===== config.mk =====
export PLATFORM = asap7
export DESIGN_NAME = slave_if_wr
export DESIGN_NICKNAME = d
export VERILOG_FILES = /design/src/rtl/slave_if_wr.sv
export SDC_FILE = /design/constraint.sdc
export NUM_CORES = 1
export LEC_CHECK = 0
export BUFFER_PORTS_ARGS = -buffer_cell BUFx3_ASAP7_75t_R
export CELL_PAD_IN_SITES_DETAIL_PLACEMENT = 0
export CELL_PAD_IN_SITES_GLOBAL_PLACEMENT = 2
export CORE_ASPECT_RATIO = 0.6
export CORE_MARGIN = 1
export CORE_UTILIZATION = 21
export CORNER = BC
export DETAILED_ROUTE_END_ITERATION = 10
export PLACE_DENSITY_LB_ADDON = 0.1
export SYNTH_ARGS = -nofsm -noshare
export SYNTH_HDL_FRONTEND = slang
export SYNTH_SLANG_ARGS = --single-unit

===== constraint.sdc =====
# times in ps, capacitances in fF
create_clock -name iClk -period 403 [get_ports iClk]
set_input_delay 40.3 -clock iClk [delete_from_list [all_inputs] [get_ports iClk]]
set_output_delay 40.3 -clock iClk [all_outputs]
set_load 2 [all_outputs]

===== src/rtl/slave_if_wr.sv =====
// slave_if_wr: round-robin arbiter granting one of four write masters onto a single slave write port.
// Optional: define SLV_WR_TIMEOUT_EN to force-release a grant whose master sits idle for TO_CYC cycles.
module slave_if_wr #(
  parameter int AW     = 12,
  parameter int DW     = 32,
  parameter int SW     = 4,
  parameter int TO_CYC = 255
) (
  input  logic          iClk,
  input  logic          iRst_n,
  input  logic          iMst0WrReq,
  input  logic          iMst0WrValid,
  input  logic [AW-1:0] iMst0WrAddr,
  input  logic [SW-1:0] iMst0WrSel,
  input  logic [DW-1:0] iMst0WrData,
  input  logic          iMst0WrLast,
  output logic          oMst0WrReady,
  input  logic          iMst1WrReq,
  input  logic          iMst1WrValid,
  input  logic [AW-1:0] iMst1WrAddr,
  input  logic [SW-1:0] iMst1WrSel,
  input  logic [DW-1:0] iMst1WrData,
  input  logic          iMst1WrLast,
  output logic          oMst1WrReady,
  input  logic          iMst2WrReq,
  input  logic          iMst2WrValid,
  input  logic [AW-1:0] iMst2WrAddr,
  input  logic [SW-1:0] iMst2WrSel,
  input  logic [DW-1:0] iMst2WrData,
  input  logic          iMst2WrLast,
  output logic          oMst2WrReady,
  input  logic          iMst3WrReq,
  input  logic          iMst3WrValid,
  input  logic [AW-1:0] iMst3WrAddr,
  input  logic [SW-1:0] iMst3WrSel,
  input  logic [DW-1:0] iMst3WrData,
  input  logic          iMst3WrLast,
  output logic          oMst3WrReady,
  output logic          oSlvWrValid,
  output logic [AW-1:0] oSlvWrAddr,
  output logic [SW-1:0] oSlvWrSel,
  output logic [DW-1:0] oSlvWrData,
  output logic          oSlvWrLast,
  input  logic          iSlvWrReady,
  output logic [1:0]    oGrant,
  output logic          oBusy,
  output logic          oTimeout
);

  typedef enum logic {IDLE = 1'b0, BUSY = 1'b1} state_t;

  state_t        stateReg, stateNext;
  logic [1:0]    grantReg, grantNext;
  logic [1:0]    rrPtrReg, rrPtrNext;

  logic [3:0]    mstReq, mstValid, mstLast, mstReady;
  logic [AW-1:0] mstAddr [4];
  logic [SW-1:0] mstSel  [4];
  logic [DW-1:0] mstData [4];

  logic          busy, grantValid, grantLast, xfer, normRelease, toHit;
  logic [1:0]    pickIdx, cand;
  logic          found;

  assign mstReq   = {iMst3WrReq,   iMst2WrReq,   iMst1WrReq,   iMst0WrReq};
  assign mstValid = {iMst3WrValid, iMst2WrValid, iMst1WrValid, iMst0WrValid};
  assign mstLast  = {iMst3WrLast,  iMst2WrLast,  iMst1WrLast,  iMst0WrLast};

  assign mstAddr[0] = iMst0WrAddr;
  assign mstAddr[1] = iMst1WrAddr;
  assign mstAddr[2] = iMst2WrAddr;
  assign mstAddr[3] = iMst3WrAddr;
  assign mstSel[0]  = iMst0WrSel;
  assign mstSel[1]  = iMst1WrSel;
  assign mstSel[2]  = iMst2WrSel;
  assign mstSel[3]  = iMst3WrSel;
  assign mstData[0] = iMst0WrData;
  assign mstData[1] = iMst1WrData;
  assign mstData[2] = iMst2WrData;
  assign mstData[3] = iMst3WrData;

  assign busy       = (stateReg == BUSY);
  assign grantValid = mstValid[grantReg];
  assign grantLast  = mstLast[grantReg];

  // Data path is a pure mux; only valid/last are qualified by the grant state.
  assign oSlvWrValid = busy & grantValid;
  assign oSlvWrLast  = busy & grantLast;
  assign oSlvWrAddr  = mstAddr[grantReg];
  assign oSlvWrSel   = mstSel[grantReg];
  assign oSlvWrData  = mstData[grantReg];

  assign xfer        = oSlvWrValid & iSlvWrReady;
  assign normRelease = (xfer & grantLast) | ~mstReq[grantReg];

  for (genvar gi = 0; gi < 4; gi++) begin : gReady
    assign mstReady[gi] = busy && (grantReg == 2'(gi)) && iSlvWrReady;
  end

  assign oMst0WrReady = mstReady[0];
  assign oMst1WrReady = mstReady[1];
  assign oMst2WrReady = mstReady[2];
  assign oMst3WrReady = mstReady[3];

  assign oGrant = grantReg;
  assign oBusy  = busy;

  // Search starts just after the last served master so every requester gets a turn.
  always_comb begin
    pickIdx = rrPtrReg;
    cand    = rrPtrReg;
    found   = 1'b0;
    for (int k = 1; k <= 4; k++) begin
      cand = rrPtrReg + 2'(k);
      if (!found && mstReq[cand]) begin
        pickIdx = cand;
        found   = 1'b1;
      end
    end
  end

  always_comb begin
    stateNext = stateReg;
    grantNext = grantReg;
    rrPtrNext = rrPtrReg;
    unique case (stateReg)
      IDLE: begin
        if (|mstReq) begin
          stateNext = BUSY;
          grantNext = pickIdx;
        end
      end
      BUSY: begin
        if (normRelease || toHit) begin
          stateNext = IDLE;
          rrPtrNext = grantReg;
        end
      end
      default: stateNext = IDLE;
    endcase
  end

  always_ff @(posedge iClk or negedge iRst_n) begin
    if (!iRst_n) begin
      stateReg <= IDLE;
      grantReg <= 2'd0;
      rrPtrReg <= 2'd3;
    end else begin
      stateReg <= stateNext;
      grantReg <= grantNext;
      rrPtrReg <= rrPtrNext;
    end
  end

`ifdef SLV_WR_TIMEOUT_EN
  logic [7:0] toCntReg, toCntNext;
  logic       timeoutReg;

  assign toHit    = busy && (toCntReg == 8'(TO_CYC));
  assign oTimeout = timeoutReg;

  // Counts consecutive granted cycles with no valid beat; a stalled valid beat holds it.
  always_comb begin
    toCntNext = 8'd0;
    if (busy && stateNext == BUSY) begin
      if (xfer)
        toCntNext = 8'd0;
      else if (!grantValid)
        toCntNext = toCntReg + 8'd1;
      else
        toCntNext = toCntReg;
    end
  end

  always_ff @(posedge iClk or negedge iRst_n) begin
    if (!iRst_n) begin
      toCntReg   <= 8'd0;
      timeoutReg <= 1'b0;
    end else begin
      toCntReg   <= toCntNext;
      timeoutReg <= toHit && !normRelease;
    end
  end
`else
  assign toHit    = 1'b0;
  assign oTimeout = 1'b0;
`endif

endmodule


==> results of run 1 <==
cells in the mapped netlist (all sizes together) (2+ instances only):
library cell,instances,share of area (%)
DFFASRHQN,5,5.2
OA211,3,0.97
NAND2,5,1.2
OA21,55,15
INV,10,1.4
AO22,2,0.72
AND2,106,26
AO211,2,1.3
AOI21,2,0.64
AND3,3,0.72
AO21,104,25
BUF,35,7.7
OR2,49,12
worst paths after layout:
check / start / to / slack (ps) / cells after the start
max in group asynchronous: iRst_n / rrPtrReg[1]$_DFFE_PN1P_ / 386 / 1
max reg2reg: oGrant[1]$_DFFE_PN0P_ / rrPtrReg[0]$_DFFE_PN1P_ / 163 / 6
min in group iClk: iMst3WrReq / oGrant[1]$_DFFE_PN0P_ / 39 / 3
min: iRst_n / oGrant[0]$_DFFE_PN0P_ / 0.6 / 1
max: oGrant[1]$_DFFE_PN0P_ / oSlvWrData[20] / 118 / 6
min reg2reg: oBusy$_DFF_PN0_ / oGrant[1]$_DFFE_PN0P_ / 65 / 2
worst register-to-register path: cells and delay by family (launching register included):
| kind | cells | stage delay (ps) |
|---|---|---|
| buffers and inverters | 2 | 90 |
| flip-flops | 1 | 49 |
| AO/OA/AOI/OAI | 4 | 87 |
metal layers:
layer / share of wire [%] / track usage (%) / wire [microns] / up-vias
M4: 12 / 3.44 / 174 / 170
M1: - / - / - / 1777
M2: 40 / 17.4 / 593 / 2132
M7: 0 / 0 / 0 / -
M6: 0 / 0 / 0 / 0
M3: 37 / 12.4 / 552 / 333
M5: 11 / 4.61 / 171 / 0
metrics by stage:
step | setup WS [ps] | hold WS [ps] | instance area, sq um | utilization, % | std cells
floorplan | 210 | 14.5 | 36.4 | - | 392
global placement | 154 | 38.4 | 59.2 | 35.1 | 698
detailed placement | 153 | 38.7 | 59.2 | 35.1 | 698
CTS | 118 | 0.414 | 59.6 | 35.3 | 702
global route | 108 | 0.620 | 59.6 | 35.3 | 702
finish | 118 | 0.588 | 59.6 | 35.3 | 702
placed cells by master (no fill, tap or decap), types with 2 or more instances in the layout:
cell type / count
BUFx3: 266
AND2x2: 106
AO21x1: 104
OA21x2: 55
OR2x2: 49
INVx1: 7
NAND2x1: 5
DFFASRHQNx1: 5
TIEHIx1: 5
AND3x1: 3
OA211x2: 3
BUFx4: 3
INVx3: 2
AO22x1: 2
AOI21x1: 2
AO211x2: 2
flip-flops by register name (all words and copies together), names as in the netlist:
name,cells
oBusy,1
rrPtrReg,2
oGrant,2
logic make-up (layout without fill, tap and decap cells):
family,count (synthesis),after routing,share of synthesized area [%]
DFF,5,5,5.23
and+or+nand+nor,165,165,40.0
AOI/OAI and AO/OA,171,171,45.4
buffers and inverters,45,281,9.09
other,2,6,0.241
cell type report:
cell class                 count  area (sq um)
tie                            6         0.262
fill                         886           109
inverter                      10         0.510
multi-input combinational    336          31.0
sequential                     5          1.90
tap                           74          2.16
clock buffer                   4         0.379
timing repair buffer         267          23.4
power by group through the flow:
stage               Combinational (mW)  Sequential (mW)  Clock [mW]
floorplan                        0.890           0.0443           0
global placement                  1.20           0.0482           0
detailed placement                1.20           0.0482           0
CTS                               1.20           0.0480      0.0293
global route                      1.24           0.0488      0.0298
finish                            1.18           0.0478      0.0291
==> impl_metrics.toml, run 1 <==
[pwr]
p_sw_share_pct = 40.1
p_sw_mw = 0.505
internal_power_mw = 0.753
pwr-share-clk_pct = 2.3
pwr-share-comb_pct = 93.9
power.leakage_nw = 43.3
cellPowerDensity_nw_per_um2 = 21100
power_mw = 1.26
peakVddDrop_mv = 5.05
seqPwrFrac_pct = 3.8

[cts]
cts_hold_buf = 0
clock_latency_ps = 34
cts.path.max_buffers = 2
clock_sinks = 5
cts_tree = "built"
numCtsBuffers = 3
htree_levels = 1
clk_pin_slew_ps = 9
root_buffer = "BUFx4"
postCtsSetupBuffers = 0
cts_resized = 0

[worst_setup_path]
crit_path_cell_trace = "INVx3, BUFx3, AO21x1, OR2x2, OA21x2, BUFx3"
start_kind = "flop"
crit_slowest_cell = "DFFASRHQNx1"
critPathBufInv = 3
cp.required_ps = 363
cp_top_family = "buffers and inverters"
critPathMostFrequentCell = "BUFx3"
crit_arrival_ps = 245
max_stage_delay_ps = 49
critPathKind = "reg -> out"
crit_fanout = 62
crit_path_end_kind = "primary output"

[synthesis]
syn_avg_cell_area_sq_um = 0.0934
synthDistinctLibCells = 24
seq_area_frac_synth_pct = 5.23
synth.cell_area_sq_um = 36.2
yosys_warnings = 1
postSynth.asyncResetShare_pct = 100
ys_seq_elements = 5
syn_inst = 388
ys_dominant_reg_cell = "DFFASRHQNx1"

[floorplan]
dieArea_sq_um = 231
top_level_ports = 265
die_w_microns = 19.0
rows = 37
die_y_microns = 12.2
initial_core_util_pct = 21.5
core_area_sq_um = 169

[min_path]
hold_path_class = "in -> async"

[timing]
setup_violations = 0
slew_headroom_pct = 59.7
post-route-period-util_pct = 70.7
setup_tns_ps = 0
tightestPinTransition_ps = 129
post-route-min-period_ps = 285
drv_slew = 0
fmax_mhz = 3510
hold_viol = 0
rsz0062_at_grt = "false"
final.setup_skew_ps = 0.536

[drt]
num_vias = 4412
wl_per_cell_microns = 2.13
drt_first_pass_iters = 4
drcViolationCount = 0
vias_per_cell = 6.28
drtIter0Drc = 89
antenna_left = 0
wl_microns = 1490

[global_routing]
grt_max_degree = 107
grt_usage_pct = 7.61
grt_pass1_vias = 4487
grt-ovfl-total = 0
grt_pass1_wl_microns = 2270

[run_status]
status = "completed"

[placement]
dp_hpwl_microns = 1170
port_buffers = 263
place_congestion = 0.549

[final_layout]
nets = 836
diodes = 0
area_growth_pct = 64.4
drive_above_1_share_pct = 78.0

[job]
cap_violations = 0
Note: power is estimated with default switching activity, not from simulation.
==> run 2, diff against run 1 <==
- CORE_UTILIZATION: 21 -> 17
- clock period: 403 -> 235 ps (I/O delays scaled with it)
==> impl_metrics.toml, run 2 (synthesis results as in run 1) <==
[final_layout]
area_growth_pct = 69.4
drive_above_1_share_pct = 78.4
utilization_pct = 29.5
diodes = 0
nets = 848
final_common_cell = "BUFx3"
mostFrequentLayoutCells = "BUFx3 (269), AND2x2 (105), AO21x1 (104)"

[timing]
slew_headroom_pct = 78.8
fmax_mhz = 4290
rsz0062_at_grt = "true"
hold_viol = 0
post-route-min-period_ps = 233
setup_violations = 0
tightestPinTransition_ps = 67.9
post-route-period-util_pct = 99.1
drv_slew = 0
setup_tns_ps = 0
final.setup_skew_ps = 0.713

[floorplan]
initial_core_util_pct = 17.4
die_w_microns = 20.9
dieArea_sq_um = 278
top_level_ports = 265
rows = 41
die_y_microns = 13.3
core_area_sq_um = 208

[min_path]
hold_path_class = "in -> async"

[drt]
drt_first_pass_iters = 3
wl_microns = 1690
wl_per_cell_microns = 2.34
vias_per_cell = 6.20
drcViolationCount = 0
antenna_left = 0
num_vias = 4477
drtIter0Drc = 63

[worst_setup_path]
critPathKind = "reg -> out"
r2r_slack_ps = 13
r2r_cells = 7
worstSetupStartpoint = "oGrant[1]$_DFFE_PN0P_"
crit_fanout = 42
crit_path_end_kind = "primary output"
start_kind = "flop"
reg2reg_from = "oGrant[1]$_DFFE_PN0P_"
r2r_end = "rrPtrReg[1]$_DFFE_PN1P_"
cp.required_ps = 212
crit_arrival_ps = 209

[cts]
cts_tree = "built"
clk_pin_slew_ps = 8
clock_latency_ps = 34
numCtsBuffers = 3
root_buffer = "BUFx4"
cts.path.max_buffers = 2
htree_levels = 1
clock_sinks = 5

[pwr]
peakVddDrop_mv = 9.40
cellPowerDensity_nw_per_um2 = 36600
power.leakage_nw = 44.7
power_mw = 2.25

[global_routing]
grt_pass1_wl_microns = 2500
grt_max_degree = 43
grt_pass1_vias = 4438
grt-ovfl-total = 0
grt_usage_pct = 7.12

[job]
cap_violations = 0

[placement]
port_buffers = 263
dp_hpwl_microns = 1360
place_congestion = 0.549

[run_status]
status = "completed"
-- run 2: report_power, final --
part	internal [mW]	total, mW	switching (mW)
sequential	0.0592	0.0818	0.0226
combinational	1.25	2.12	0.867
clock	0.0356	0.0491	0.0135
-- run 2: critical path: stages (launching register included) --
cell and delay (ps):
DFFASRHQNx1 41, BUFx6f 18, BUFx10 21, AND2x2 25, AO21x1 15, OR2x2 16, OA21x2 12, BUFx3 14
-- run 2: area by class of cell --
type / count / area, sq um
clock buffer: 4 / 0.379
fill: 1075 / 147
inverter: 10 / 0.525
multi-input combinational: 336 / 31.0
sequential: 5 / 1.90
tap: 82 / 2.39
tie: 6 / 0.262
timing repair buffer: 279 / 24.9
-- run 2: through the flow --
step,hold WS (ps),std cells,instance area (sq um),worst slack (ps)
after global routing,7.59,722,61.4,-0.485
after floorplan,-2.29,392,36.4,58.4
final,7.43,722,61.4,2.04
after detailed placement,22.2,713,60.3,19.8
after global placement,22.0,713,60.3,19.8
after CTS,7.49,721,61.2,6.30
-- run 2: how the worst max path moves through the flow --
| stage | end | slack [ps] | cells past startpoint |
|---|---|---|---|
| after detailed placement | rrPtrReg[1]$_DFFE_PN1P_ | 20 | 6 |
| final | oSlvWrData[4] | 2 | 7 |
| after CTS | oSlvWrAddr[4] | 6 | 7 |
| after floorplan | oSlvWrAddr[10] | 58 | 7 |
| after global placement | rrPtrReg[0]$_DFFE_PN1P_ | 20 | 6 |
| after global routing | oSlvWrData[28] | -0.5 | 6 |
-- run 2: layer usage --
metal | wire length [microns] | GRT usage (%) | up-vias
M1 | - | - | 1801
M2 | 722 | 16.8 | 2163
M3 | 574 | 10.8 | 356
M4 | 241 | 4.61 | 157
M5 | 151 | 3.35 | 0
M6 | 0 | 0 | 0
M7 | 0 | 0 | -
-- run 2: repair_timing --
| action | CTS | global route |
|---|---|---|
| endpoints found under the setup margin | 30 | 16 |
| hold buffers | 2 | 0 |
| setup buffers | 1 | 1 |
| resized for setup | 4 | 3 |
| cloned | 1 | 0 |
| hold endpoints to repair | 5 | 0 |
==> run 3, diff against run 2 <==
- BUFFER_PORTS_ARGS: -buffer_cell BUFx3_ASAP7_75t_R -> unset
- CORE_UTILIZATION: 17 -> 28
- CTS_CLUSTER_DIAMETER: unset -> 5
- DONT_BUFFER_PORTS: unset -> 1
==> impl_metrics.toml, run 3 (synthesis results as in run 1) <==
[floorplan]
die_y_microns = 10.8
core_area_sq_um = 126
initial_core_util_pct = 28.7
dieArea_sq_um = 180
top_level_ports = 265
rows = 32
die_w_microns = 16.7

[global_routing]
grt_pass1_wl_microns = 1650
grt-ovfl-total = 0
grt_pass1_vias = 3203
grt_usage_pct = 7.06
grt_max_degree = 51

[worst_setup_path]
r2r_cells = 7
r2r_slack_ps = 27
max_stage_delay_ps = 41
crit_end = "oSlvWrSel[2]"
crit_fanout = 27
crit_path_cell_trace = "BUFx6f, BUFx6f, BUFx6f, AND2x2, AO21x1, OR2x2, OA21x2"
critPathMostFrequentCell = "BUFx6f"
critPathKind = "reg -> out"
cp.required_ps = 212
crit_slowest_cell = "DFFASRHQNx1"
start_kind = "flop"
crit_path_end_kind = "primary output"
reg2reg_from = "oGrant[1]$_DFFE_PN0P_"
r2r_end = "rrPtrReg[1]$_DFFE_PN1P_"
crit_arrival_ps = 203
worstSetupStartpoint = "oGrant[1]$_DFFE_PN0P_"

[drt]
wl_microns = 1190
wl_per_cell_microns = 2.67
drtIter0Drc = 65
num_vias = 3382
drt_first_pass_iters = 3
drcViolationCount = 0
vias_per_cell = 7.60
antenna_left = 0

[final_layout]
diodes = 0
utilization_pct = 30.0
area_growth_pct = 4.71
drive_above_1_share_pct = 63.8
final_common_cell = "AND2x2"
nets = 589
mostFrequentLayoutCells = "AND2x2 (106), AO21x1 (104), OA21x2 (55)"
fin_area_sq_um = 38.0

[timing]
post-route-min-period_ps = 227
drv_slew = 0
slew_headroom_pct = 81.5
tightestPinTransition_ps = 59.2
setup_tns_ps = 0
post-route-period-util_pct = 96.5
fmax_mhz = 4410
final.setup_skew_ps = 1.43
timing.hold.ws_ps = 7.48
rsz0062_at_grt = "false"
hold_viol = 0
setup_violations = 0

[run_status]
status = "completed"

[placement]
dp_hpwl_microns = 963
placed_area_sq_um = 36.8
place_congestion = 0.539
port_buffers = 0

[cts]
root_buffer = "BUFx4"
clock_sinks = 5
clk_pin_slew_ps = 8
htree_levels = 1
cts.path.max_buffers = 2
clock_latency_ps = 34
cts_tree = "built"
numCtsBuffers = 3

[min_path]
hold_path_class = "in -> reg"
whs_path_depth = 2

[job]
cap_violations = 0

[pwr]
cellPowerDensity_nw_per_um2 = 46200
peakVddDrop_mv = 4.91
power.leakage_nw = 27.2
## run 3: changes by cell type in the layout (fill, tap and decap cells not counted)
cell | previous run | this run
AND2x4 | 1 | 0
AND2x2 | 105 | 106
BUFx3 | 269 | 8
INVx3 | 1 | 2
BUFx12 | 1 | 0
INVx4 | 1 | 0
BUFx2 | 3 | 6
## run 3: worst max-delay path, delay by kind of cell, from the launching register on
family                 cells  cell delay (ps)
AO/OA/AOI/OAI              2               30
buffers and inverters      3               50
flip-flops                 1               41
AND/OR/NAND/NOR            2               39
## run 3: per-layer routing
metal | vias to the layer above | track usage (%) | wire [microns]
M7 | - | 0 | 0
M1 | 1283 | - | -
M6 | 0 | 0 | 0
M5 | 0 | 4.83 | 182
M4 | 162 | 3.45 | 170
M2 | 1594 | 15.3 | 427
M3 | 343 | 11.4 | 409
## run 3: worst min-delay path by stage
| stage | startpoint | to |
|---|---|---|
| 2_1_floorplan | iRst_n | rrPtrReg[0]$_DFFE_PN1P_ |
| 3_3_place_gp | iRst_n | rrPtrReg[0]$_DFFE_PN1P_ |
| 3_5_place_dp | iRst_n | rrPtrReg[0]$_DFFE_PN1P_ |
| 4_1_cts | iMst3WrReq | oGrant[1]$_DFFE_PN0P_ |
| 5_1_grt | iMst3WrReq | oGrant[1]$_DFFE_PN0P_ |
| 6_report | iMst3WrReq | oGrant[1]$_DFFE_PN0P_ |
## run 3: area by class of cell
cell class / instances / area, sq um
tap: 64 / 1.87
fill: 631 / 88.5
timing repair buffer: 20 / 2.07
multi-input combinational: 336 / 31.0
sequential: 5 / 1.90
tie: 6 / 0.262
clock buffer: 4 / 0.379
inverter: 10 / 0.510
## run 3: where the power goes
| part | total (mW) | leakage, nW | switching [mW] | internal, mW |
|---|---|---|---|---|
| combinational | 1.62 | 26.3 | 0.747 | 0.872 |
| sequential | 0.0856 | 0.615 | 0.0264 | 0.0592 |
| clock | 0.0499 | 0.272 | 0.0143 | 0.0356 |
| total | 1.75 | 27.2 | 0.787 | 0.966 |
## run 3: repair_timing
| item | CTS | global route |
|---|---|---|
| setup endpoints to repair | 0 | 12 |
| hold buffers | 4 | 0 |
| gates resized for setup | 0 | 2 |
| setup buffers | 0 | 2 |
| hold endpoints to repair | 5 | 0 |
## run 3: through the flow
step | std cells | power (mW) | setup slack (ps)
2_1_floorplan | 392 | 1.60 | 58.4
3_3_place_gp | 433 | 1.69 | 33.4
3_5_place_dp | 433 | 1.68 | 32.2
4_1_cts | 441 | 1.74 | 5.83
5_1_grt | 445 | 1.83 | 5.34
6_report | 445 | 1.75 | 8.23
